--- config.mk ---
export PLATFORM = asap7
export DESIGN_NAME = sync_chan_fifo
export DESIGN_NICKNAME = d
export VERILOG_FILES = /design/src/rtl/sync_chan_fifo.sv
export SDC_FILE = /design/constraint.sdc
export NUM_CORES = 1
export LEC_CHECK = 0
export BUFFER_PORTS_ARGS = -buffer_cell BUFx2_ASAP7_75t_R
export CELL_PAD_IN_SITES_DETAIL_PLACEMENT = 0
export CELL_PAD_IN_SITES_GLOBAL_PLACEMENT = 1
export CORE_AREA = 1 1 13.6 26.2
export CORNER = TC
export CTS_BUF_LIST = BUFx16f_ASAP7_75t_R
export CTS_CLUSTER_SIZE = 28
export DETAILED_ROUTE_END_ITERATION = 7
export DIE_AREA = 0 0 14.6 27.2
export PLACE_DENSITY = 0.82
export SYNTH_ARGS = -nofsm -noshare
export SYNTH_HDL_FRONTEND = slang
export SYNTH_SLANG_ARGS = --single-unit
--- constraint.sdc ---
# times in ps, capacitances in fF
create_clock -name clk -period 430 [get_ports clk]
set_clock_uncertainty 10 [all_clocks]
set_input_delay 64.5 -clock clk [delete_from_list [all_inputs] [get_ports clk]]
set_output_delay 64.5 -clock clk [all_outputs]
set_load 10 [all_outputs]
--- src/rtl/sync_chan_fifo.sv ---
// Synchronous single-clock channel FIFO with valid/ready handshakes on both sides.
// Define SYNC_CHAN_FIFO_BYPASS_EN for empty-FIFO cut-through of a write beat to the read side.
module sync_chan_fifo #(
  parameter int DATA_W   = 49,
  parameter int DEPTH    = 4,
  parameter int AFULL_TH = DEPTH - 1
) (
  input  logic                         clk,
  input  logic                         rst,
  input  logic [DATA_W-1:0]            wdata,
  input  logic                         valid_i,
  output logic                         ready_o,
  output logic [DATA_W-1:0]            rdata,
  output logic                         valid_o,
  input  logic                         ready_i,
  output logic [$clog2(DEPTH+1)-1:0]   count,
  output logic                         almost_full
);

  localparam int AW = $clog2(DEPTH);
  localparam int CW = $clog2(DEPTH + 1);
  localparam logic [AW:0]   PTR_ONE = {{AW{1'b0}}, 1'b1};
  localparam logic [CW-1:0] CNT_ONE = {{(CW-1){1'b0}}, 1'b1};

  logic [DATA_W-1:0] r_mem [DEPTH];
  logic [AW:0]       r_wptr;
  logic [AW:0]       r_rptr;
  logic [CW-1:0]     r_count;

  logic              w_full;
  logic              w_empty;
  logic              w_push;
  logic              w_pop;
  logic [DATA_W-1:0] w_head;

  // Pointers carry one extra wrap bit so full and empty are distinguishable.
  assign w_empty = (r_wptr == r_rptr);
  assign w_full  = (r_wptr[AW-1:0] == r_rptr[AW-1:0]) && (r_wptr[AW] != r_rptr[AW]);
  assign w_head  = r_mem[r_rptr[AW-1:0]];

  assign ready_o     = !w_full;
  assign count       = r_count;
  assign almost_full = (r_count >= CW'(AFULL_TH));

`ifdef SYNC_CHAN_FIFO_BYPASS_EN
  logic w_bypass;

  // An empty FIFO presents the incoming beat directly; a consumed beat never touches memory.
  assign w_bypass = w_empty && !rst && valid_i && ready_i;
  assign valid_o  = !w_empty || (valid_i && !rst);
  assign rdata    = (w_empty && !rst) ? wdata : w_head;
  assign w_pop    = !w_empty && ready_i;
  assign w_push   = valid_i && !w_full && !w_bypass;
`else
  assign valid_o = !w_empty;
  assign rdata   = w_head;
  assign w_pop   = !w_empty && ready_i;
  assign w_push  = valid_i && !w_full;
`endif

  always_ff @(posedge clk) begin
    if (rst) begin
      r_wptr  <= '0;
      r_rptr  <= '0;
      r_count <= '0;
      for (int i = 0; i < DEPTH; i++) begin
        r_mem[i] <= '0;
      end
    end else begin
      if (w_push) begin
        r_mem[r_wptr[AW-1:0]] <= wdata;
        r_wptr                <= r_wptr + PTR_ONE;
      end
      if (w_pop) begin
        r_rptr <= r_rptr + PTR_ONE;
      end
      if (w_push && !w_pop) begin
        r_count <= r_count + CNT_ONE;
      end else if (w_pop && !w_push) begin
        r_count <= r_count - CNT_ONE;
      end
    end
  end

endmodule

==> run_results.csv, run 1 <==
group,metric,value,unit
logic_synthesis,synth_cell_types,29,
floorplanning,io_pins,108,
sta,fmax,2.32,GHz
cts,cts_root_buffer,"BUFx16f",
outcome,status,"complete, but fails checks",
logic_synthesis,synth_top_cell_area_share,39.8,%
cells_and_area,fillerInstances,1617,
logic_synthesis,synthTopCellsByCount,"DFFHQNx1 (207), NOR3x1 (148), AO21x2 (147), INVx1 (110), AO21x1 (103)",
cts,clk_latency,66,ps
placed_design,dp_hpwl,1.72,mm
placed_design,routabilityCongestion,0.535,
power,peakVddDrop,3.34,mV
global_route,grt_pass1_wl,4.24,mm
logic_synthesis,synthArstFlopShare,0,%
drt,totalWireLength,2.67,mm
drt,antenna_left,0,
sta,whs,10.1,ps
cts,clockBufferDepth,3,
cts,cts.sinks,207,
cells_and_area,multi_input_area,74.3,sq um
cells_and_area,area_growth,5.69,%
outcome,violations,"setup timing",
logic_synthesis,synth_top_cell_by_area,"DFFHQNx1",
logic_synthesis,synth_cells,1054,
sta,setup_slack,-0.583,ps
drt,top_layer,"M5",
global_route,grt_usage,8.01,%
drt,wl_m2,1.07,mm
global_route,grt_max_degree,74,
drt,drt_iter0_drc,220,
floorplanning,dieArea,397,sq um
logic_synthesis,yosysSeqAreaShare,39.8,%
logic_synthesis,ys.flop_type,"DFFHQNx1",
power,total_power,1.37,mW
cells_and_area,drive_gt1_share,33.3,%
sta,worstMarginPinSlew,175,ps
worst_setup_path,cp.required,356,ps
logic_synthesis,ys.warnings.count,1,
sta,slew_headroom,45.2,%
cts,htree_levels,1,
drt,wl_per_cell,2.06,um
sta,finalCritPeriodShare,100,%
power,p_leak,146,nW
worst_setup_path,cp-start-kind,"flip-flop",
sta,timing.setup.tns,-0.583,ps
placed_design,portBuffers,107,
logic_synthesis,synth_most_common_cell,"DFFHQNx1",
logic_synthesis,syn_area,152,sq um
cts,cts_tree,"built",
cts,cts_setup_buffers,0,
drt,drc,0,
sta,period_needed,431,ps
logic_synthesis,synth.area.top_cells,"DFFHQNx1 (40%), NOR3x1 (16%), AO21x2 (9.9%)",
worst_setup_path,crit_arrival,356,ps
sta,rsz0062_at_grt,"no",
logic_synthesis,synth_fp_nets,1107,
hold_path,hold_path_class,"primary input to flip-flop",
cts,cts_made_buffers,12,
cts,path_clk_slew,20,ps
floorplanning,initial_core_util,48.2,%
worst_setup_path,rrSetupSlack,32,ps
sta,hold_violations,0,
drt,firstDrtPassIters,4,
drt,vias_per_cell,7.10,
sta,drv_slew,0,
floorplanning,die_h,27.2,um
logic_synthesis,ys_ff_latch,207,
global_route,grt-ovfl-total,0,
drt,m4_length,225,um
cells_and_area,antenna_cells,0,
logic_synthesis,avgSynthCellArea,0.144,sq um
floorplanning,die_x,14.6,um
worst_setup_path,crit_type,"flip-flop to output port",
flow_run,maxCapViolations,0,
placed_design,dpl-instance-area,156,sq um
cells_and_area,fin_cells,1294,
power,power_density,8570,nW/um^2
cells_and_area,fin_area,160,sq um
sta,setup_violations,1,
cells_and_area,seq_area,60.4,sq um
drt,vias,9181,
cells_and_area,utilization,51.0,%
floorplanning,rows,93,
placed_design,place_ws,53.5,ps
global_route,grt_pass1_vias,8771,
floorplanning,coreArea,315,sq um
worst_setup_path,path_max_fanout,62,
drt,wl_m3,1.31,mm
cells_and_area,nets,1156,
placed_design,dp_cells,1275,
worst_setup_path,end_kind,"output port",
-- routing by layer --
metal	global-route usage, %	vias up
M1	-	3689
M2	18.6	5057
M3	16.7	390
M4	1.90	45
M5	1.61	0
M6	0	0
M7	0	-
-- cells in the final DEF, fill, tap and decap left out, types with 3 or more instances in the layout --
| master | instances |
|---|---|
| NOR2x1 | 54 |
| XOR2x2 | 3 |
| OA211x2 | 49 |
| OAI21x1 | 3 |
| XNOR2x2 | 4 |
| AND2x2 | 8 |
| INVx1 | 111 |
| DFFHQNx1 | 205 |
| BUFx6f | 7 |
| AND4x1 | 3 |
| NAND2x1 | 51 |
| BUFx16f | 13 |
| INVx2 | 3 |
| AO22x1 | 48 |
| AND5x2 | 3 |
| AO21x2 | 147 |
| OR3x1 | 4 |
| BUFx3 | 13 |
| BUFx10 | 4 |
| AND3x1 | 4 |
| AO21x1 | 103 |
| BUFx2 | 106 |
| NOR3x1 | 148 |
-- state kept, by name (all words and copies together), names as in the netlist, named ones only --
signal and flops:
count 3, r_mem 196, r_wptr 3, r_rptr 3
-- final cells by class --
| class | instances | share of cell area [%] |
|---|---|---|
| clock inverter | 6 | 0.236 |
| clock buffer | 13 | 2.60 |
| timing repair buffer | 131 | 6.75 |
| inverter | 110 | 3.01 |
| tap | 186 | 3.38 |
| multi-input combinational | 641 | 46.4 |
| sequential | 207 | 37.7 |
-- report_power, final --
| group | switching, mW | internal, mW | total, mW |
|---|---|---|---|
| combinational | 0.218 | 0.108 | 0.326 |
| sequential | 0.0257 | 0.613 | 0.639 |
| clock | 0.195 | 0.214 | 0.410 |
| total | 0.439 | 0.936 | 1.37 |
-- kinds of logic (layout without fill, tap and decap cells) --
group	count (synthesis)	count (layout)	share of synthesized area, %
simple gates	277	277	23.6
flops	207	207	39.8
compound gates	357	357	24.7
buf+inv	206	260	11.2
xor+xnor	7	7	0.740
-- final timing paths --
| path | from | endpoint | cells past startpoint |
|---|---|---|---|
| worst max-delay path | flip-flop | rdata[23] | 4 |
| worst min-delay path | wdata[12] | r_mem[3][12]$_DFFE_PP_ | 2 |
| worst max register to register | r_wptr[0]$_SDFFE_PP0P_ | r_mem[1][20]$_SDFFCE_PN0P_ | 6 |
| worst min register to register | r_mem[3][16]$_DFFE_PP_ | r_mem[3][16]$_DFFE_PP_ | 2 |
-- critical path, cell delays in order (launching register included) --
cell      delay, ps
DFFHQNx3         94
BUFx10           47
OA211x2          56
AO21x1           25
BUFx2            37
-- timing repair --
item                       4_1_cts  5_1_grt
hold buffers                     0        0
resized for setup                0        4
hold endpoints to repair         0        0
setup endpoints to repair        0        8
Note: power is estimated with default switching activity, not from simulation.
==> inputs of run 2 (changes only) <==
--- a/config.mk
+++ b/config.mk
@@ -14,7 +14,7 @@
 export CTS_CLUSTER_SIZE = 28
 export DETAILED_ROUTE_END_ITERATION = 7
 export DIE_AREA = 0 0 14.6 27.2
-export PLACE_DENSITY = 0.82
+export PLACE_DENSITY_LB_ADDON = 0.08
 export SYNTH_ARGS = -nofsm -noshare
 export SYNTH_HDL_FRONTEND = slang
 export SYNTH_SLANG_ARGS = --single-unit
==> run 2 against run 1 <==
  * The run now ends clean
  * Sequential share of layout area is essentially flat
  * Core utilization increased by 0.060 points
  * Die area did not move
  * Via count down 0.21%
  * First-iteration DRC count decreased by 5.9%
  * Final cell count unchanged
  * Sequential power hardly changed
  * Routed wire length up 1.0%
  * Combinational power about the same
  * Power is 0.22% higher
  * Register-to-register slack worse by 2 ps
  * Highest routed layer unchanged
==> run_results.csv, run 2 (synthesis gave the netlist of run 1 again) <==
group,metric,value,unit
floorplanning,coreArea,315,sq um
cells_and_area,final_cell_mix,"DFFHQNx1 (205), NOR3x1 (148), AO21x2 (147)",
worst_setup_path,crit_chain,"BUFx10 -> OA211x2 -> AO21x1 -> BUFx2",
cells_and_area,utilization,51.0,%
cts,cts_tree,"built",
worst_setup_path,cp-start-kind,"flip-flop",
drt,wl_per_cell,2.08,um
global_route,grt_usage,8.25,%
cells_and_area,fin_area,161,sq um
drt,drt_iter0_drc,207,
cts,path_clk_slew,20,ps
placed_design,portBuffers,107,
cts,clk_latency,67,ps
global_route,grt_max_degree,70,
cells_and_area,antenna_cells,0,
sta,hold_violations,0,
worst_setup_path,cp.buffers_inverters,2,
power,p_switching,442,uW
global_route,gr-usage-m4,1.76,%
power,clkPwrFrac,30.0,%
power,seq_power_share,46.3,%
floorplanning,die_x,14.6,um
worst_setup_path,crit_type,"flip-flop to output port",
sta,finalCritPeriodShare,98.8,%
sta,period_needed,425,ps
worst_setup_path,end_kind,"output port",
cts,cts_root_buffer,"BUFx16f",
cts,cts_made_buffers,12,
outcome,status,"complete, no violations",
drt,vias_per_cell,7.08,
cts,cts.sinks,207,
floorplanning,io_pins,108,
power,p_int,936,uW
sta,setup_violations,0,
worst_setup_path,cp_slowest_cell,"DFFHQNx3",
global_route,grt_pass1_vias,8715,
global_route,grt_util_m2,19.4,%
cells_and_area,fin_cells,1294,
sta,drv_slew,0,
global_route,top_usage_layer,"M2",
power,p_leak,146,nW
floorplanning,die_h,27.2,um
placed_design,dpl-instance-area,155,sq um
cells_and_area,drive_gt1_share,33.3,%
sta,fmax,2.35,GHz
global_route,m3_usage,17.1,%
global_route,grt-ovfl-total,0,
cts,htree_levels,1,
cells_and_area,regMostFlops,"r_mem",
sta,rsz0062_at_grt,"no",
sta,timing.setup.tns,0,ps
flow_run,maxCapViolations,0,
cts,clockBufferDepth,3,
power,power_density,8580,nW/um^2
sta,slew_headroom,28.0,%
placed_design,dp_cells,1270,
worst_setup_path,cp_top_family,"flip-flops",
cells_and_area,largest_reg_flops,196,
cells_and_area,area_growth,5.81,%
hold_path,hold_path_class,"primary input to flip-flop",
drt,vias,9162,
power,pwr-share-comb,23.7,%
drt,drc,0,
cells_and_area,nets,1156,
global_route,grt_pass1_wl,4.30,mm
floorplanning,rows,93,
worst_setup_path,cp.required,356,ps
floorplanning,initial_core_util,48.2,%
sta,worstMarginPinSlew,231,ps
worst_setup_path,crit_arrival,350,ps
cells_and_area,mostFrequentLayoutCell,"DFFHQNx1",
power,peakVddDrop,3.74,mV
worst_setup_path,critical-path-max-stage-delay,88,ps
placed_design,routabilityCongestion,0.530,
worst_setup_path,path_max_fanout,60,
cts,cts_hold_buf,0,
placed_design,dp_hpwl,1.66,mm
power,switching_share,32.1,%
drt,firstDrtPassIters,4,
drt,antenna_left,0,
floorplanning,dieArea,397,sq um
drt,totalWireLength,2.70,mm
==> run 2: layer usage <==
metal | wire length, um | vias up
M1 | - | 3689
M2 | 1150 | 5065
M6 | 0 | 0
M7 | 0 | -
M4 | 188 | 62
M5 | 67 | 0
M3 | 1290 | 346
==> run 2: power groups by stage <==
| stage | logic, mW | clock network [mW] | registers, mW |
|---|---|---|---|
| after floorplan | 0.287 | 0 | 0.656 |
| after global placement | 0.326 | 0 | 0.659 |
| after detailed placement | 0.327 | 0 | 0.660 |
| after CTS | 0.328 | 0.421 | 0.640 |
| after global routing | 0.342 | 0.434 | 0.639 |
| final | 0.327 | 0.413 | 0.638 |
==> run 2: per-stage QoR <==
step                hold slack [ps]  worst slack, ps  power [mW]
detailed placement             55.5             47.5       0.987
global placement               55.6             53.9       0.985
CTS                            8.05             5.88        1.39
floorplan                      54.0              102       0.943
global route                   10.2            0.165        1.42
finish                         10.3             5.02        1.38
==> run 2: what timing repair did <==
action	in CTS	in global routing
gates resized for setup	0	1
setup endpoints to repair	0	42
setup buffers	0	5
endpoints found under the hold margin	0	0
==> run 2: final timing paths <==
path                            slack (ps)                    endpoint  cells past startpoint              startpoint
worst min-delay path                    10      r_mem[3][12]$_DFFE_PP_                      2               wdata[12]
worst min register to register          56      r_mem[3][10]$_DFFE_PP_                      2  r_mem[3][10]$_DFFE_PP_
worst max-delay path                     5                   rdata[19]                      4               flip-flop
worst max register to register          30  r_mem[2][19]$_SDFFCE_PN0P_                      6  r_wptr[0]$_SDFFE_PP0P_
==> run 2: cell type report <==
type                       count  area, sq um
timing repair buffer         131         10.8
clock inverter                 6        0.583
inverter                     110         4.84
tap                          186         5.42
clock buffer                  13         4.17
multi-input combinational    641         74.3
fill                        1682          154
sequential                   207         60.4
==> inputs of run 3 (changes only) <==
--- a/config.mk
+++ b/config.mk
@@ -10,7 +10,7 @@
 export CELL_PAD_IN_SITES_GLOBAL_PLACEMENT = 1
 export CORE_AREA = 1 1 13.6 26.2
 export CORNER = TC
-export CTS_BUF_LIST = BUFx16f_ASAP7_75t_R
+export CTS_BUF_LIST = BUFx4_ASAP7_75t_R BUFx8_ASAP7_75t_R BUFx16f_ASAP7_75t_R
 export CTS_CLUSTER_SIZE = 28
 export DETAILED_ROUTE_END_ITERATION = 7
 export DIE_AREA = 0 0 14.6 27.2
==> run 3 against run 2 <==
  * Register-to-register slack got worse by 4 ps
  * Die area unchanged
  * First-iteration DRC count fell by 1.4%
  * Power is 0.68% lower
  * Non-clock buffer count is 42 higher
  * Core utilization is 0.89 points higher
  * Combinational power up 2%
  * Hold slack worse by 6.6 ps
  * Via count up 1.2%
  * Critical path type unchanged
  * Largest power group unchanged
  * Highest routed layer unchanged
==> run_results.csv, run 3 (synthesis gave the netlist of run 1 again) <==
group,metric,value,unit
worst_setup_path,path_max_fanout,62,
sta,whs,3.70,ps
worst_setup_path,end_kind,"output port",
floorplanning,die_x,14.6,um
outcome,status,"complete, no violations",
worst_setup_path,cp.required,356,ps
floorplanning,die_h,27.2,um
worst_setup_path,cp-start-kind,"flip-flop",
placed_design,portBuffers,107,
cells_and_area,fillerInstances,1686,
worst_setup_path,rrSetupSlack,26,ps
sta,fmax,2.39,GHz
sta,rsz0062_at_grt,"no",
drt,drt_iter0_drc,204,
floorplanning,rows,93,
power,p_switching,440,uW
cts,cts_root_buffer,"BUFx8",
cells_and_area,largest_reg_flops,196,
cells_and_area,drive_gt1_share,35.9,%
sta,finalCritPeriodShare,97.3,%
worst_setup_path,crit_arrival,344,ps
cts,clk_latency,80,ps
global_route,grt-ovfl-total,0,
power,seq_power_share,46.6,%
cts,path_clk_slew,17,ps
floorplanning,initial_core_util,48.2,%
power,p_int,928,uW
sta,period_needed,418,ps
cts,cts.sinks,207,
floorplanning,dieArea,397,sq um
drt,vias_per_cell,6.94,
drt,firstDrtPassIters,4,
drt,drc,0,
hold_path,hold_path_depth,2,
cells_and_area,fin_cells,1336,
cells_and_area,area_growth,7.66,%
cells_and_area,mostFrequentLayoutCell,"DFFHQNx1",
global_route,grt_pass1_vias,8997,
sta,drv_slew,0,
sta,timing.setup.tns,0,ps
sta,worstMarginPinSlew,231,ps
worst_setup_path,r2r-start,"r_wptr[0]$_SDFFE_PP0P_",
cells_and_area,antenna_cells,0,
sta,setup_violations,0,
power,pwr-share-comb,24.3,%
hold_path,hold_path_class,"primary input to flip-flop",
hold_path,hold_start,"wdata[13]",
cts,clockBufferDepth,3,
sta,hold_violations,0,
power,power_density,8370,nW/um^2
floorplanning,coreArea,315,sq um
placed_design,dp_hpwl,1.66,mm
power,switching_share,32.1,%
cts,cts_made_buffers,12,
placed_design,routabilityCongestion,0.530,
global_route,grt_max_degree,70,
power,p_leak,148,nW
hold_path,min_to,"r_mem[3][13]$_DFFE_PP_",
cells_and_area,nets,1198,
placed_design,dp_cells,1270,
global_route,grt_usage,8.32,%
cells_and_area,final_cell_mix,"DFFHQNx1 (205), BUFx2 (152), NOR3x1 (148)",
drt,totalWireLength,2.71,mm
global_route,grt_pass1_wl,4.35,mm
cts,cts_tree,"built",
worst_setup_path,regToRegEndpoint,"r_mem[2][19]$_SDFFCE_PN0P_",
worst_setup_path,crit_type,"flip-flop to output port",
sta,slew_headroom,27.9,%
worst_setup_path,rr_worst_depth,6,
drt,wl_per_cell,2.02,um
cells_and_area,regMostFlops,"r_mem",
drt,vias,9269,
floorplanning,io_pins,108,
power,peakVddDrop,3.79,mV
power,clkPwrFrac,29.1,%
flow_run,maxCapViolations,0,
cts,htree_levels,1,
drt,antenna_left,0,
## run 3: layout make-up
type / count / area, sq um / share of cell area (%)
inverters: 110 / 4.84 / 2.96
clock inverters: 3 / 0.437 / 0.268
well taps: 186 / 5.42 / 3.32
multi-input cells: 641 / 74.3 / 45.5
flip-flops and latches: 207 / 60.4 / 37.0
clock buffers: 16 / 4.11 / 2.52
repair buffers: 173 / 13.8 / 8.44
## run 3: how the worst max path moves through the flow
| stage | start | end | slack, ps | cells past startpoint |
|---|---|---|---|---|
| after floorplan | r_wptr[0]$_SDFFE_PP0P_ | r_mem[0][28]$_SDFFCE_PN0P_ | 102 | 8 |
| after global placement | r_wptr[0]$_SDFFE_PP0P_ | r_mem[1][19]$_SDFFCE_PN0P_ | 54 | 6 |
| after detailed placement | r_wptr[0]$_SDFFE_PP0P_ | r_mem[1][24]$_SDFFCE_PN0P_ | 47 | 6 |
| after CTS | flip-flop | rdata[20] | 18 | 4 |
| after global routing | flip-flop | rdata[23] | 0.2 | 4 |
| final | flip-flop | rdata[40] | 12 | 4 |
## run 3: repair_timing
action | 4_1_cts | 5_1_grt
resized for setup | 1 | 0
hold buffers | 46 | 0
setup buffers | 1 | 0
endpoints found under the setup margin | 34 | 18
pin swaps | 0 | 12
hold endpoints to repair | 47 | 0
## run 3: worst max-delay path, stage by stage (launching register included)
cell and delay, ps:
DFFHQNx3 81, BUFx10 42, OA211x2 55, AO21x1 23, BUFx2 36
## run 3: through the flow
step / setup slack, ps / cell area [sq um] / util, % / power [mW]
finish: 11.7 / 163 / 51.9 / 1.37
global route: 0.164 / 163 / 51.9 / 1.41
CTS: 18.2 / 163 / 51.9 / 1.38
detailed placement: 47.5 / 155 / 49.4 / 0.987
global placement: 53.9 / 155 / 49.4 / 0.985
floorplan: 102 / 152 / - / 0.943
## run 3: layer usage
metal  GRT usage (%)  wire (um)
M6                 0          0
M5              1.88         69
M4              1.83        200
M3              17.5       1310
M7                 0          0
M2              19.1       1130
## run 3: power groups by stage
stage	Combinational [mW]	Clock [mW]	Sequential, mW
after floorplan	0.287	0	0.656
after detailed placement	0.327	0	0.660
after global placement	0.326	0	0.659
final	0.332	0.398	0.638
after global routing	0.348	0.419	0.639
after CTS	0.336	0.406	0.639
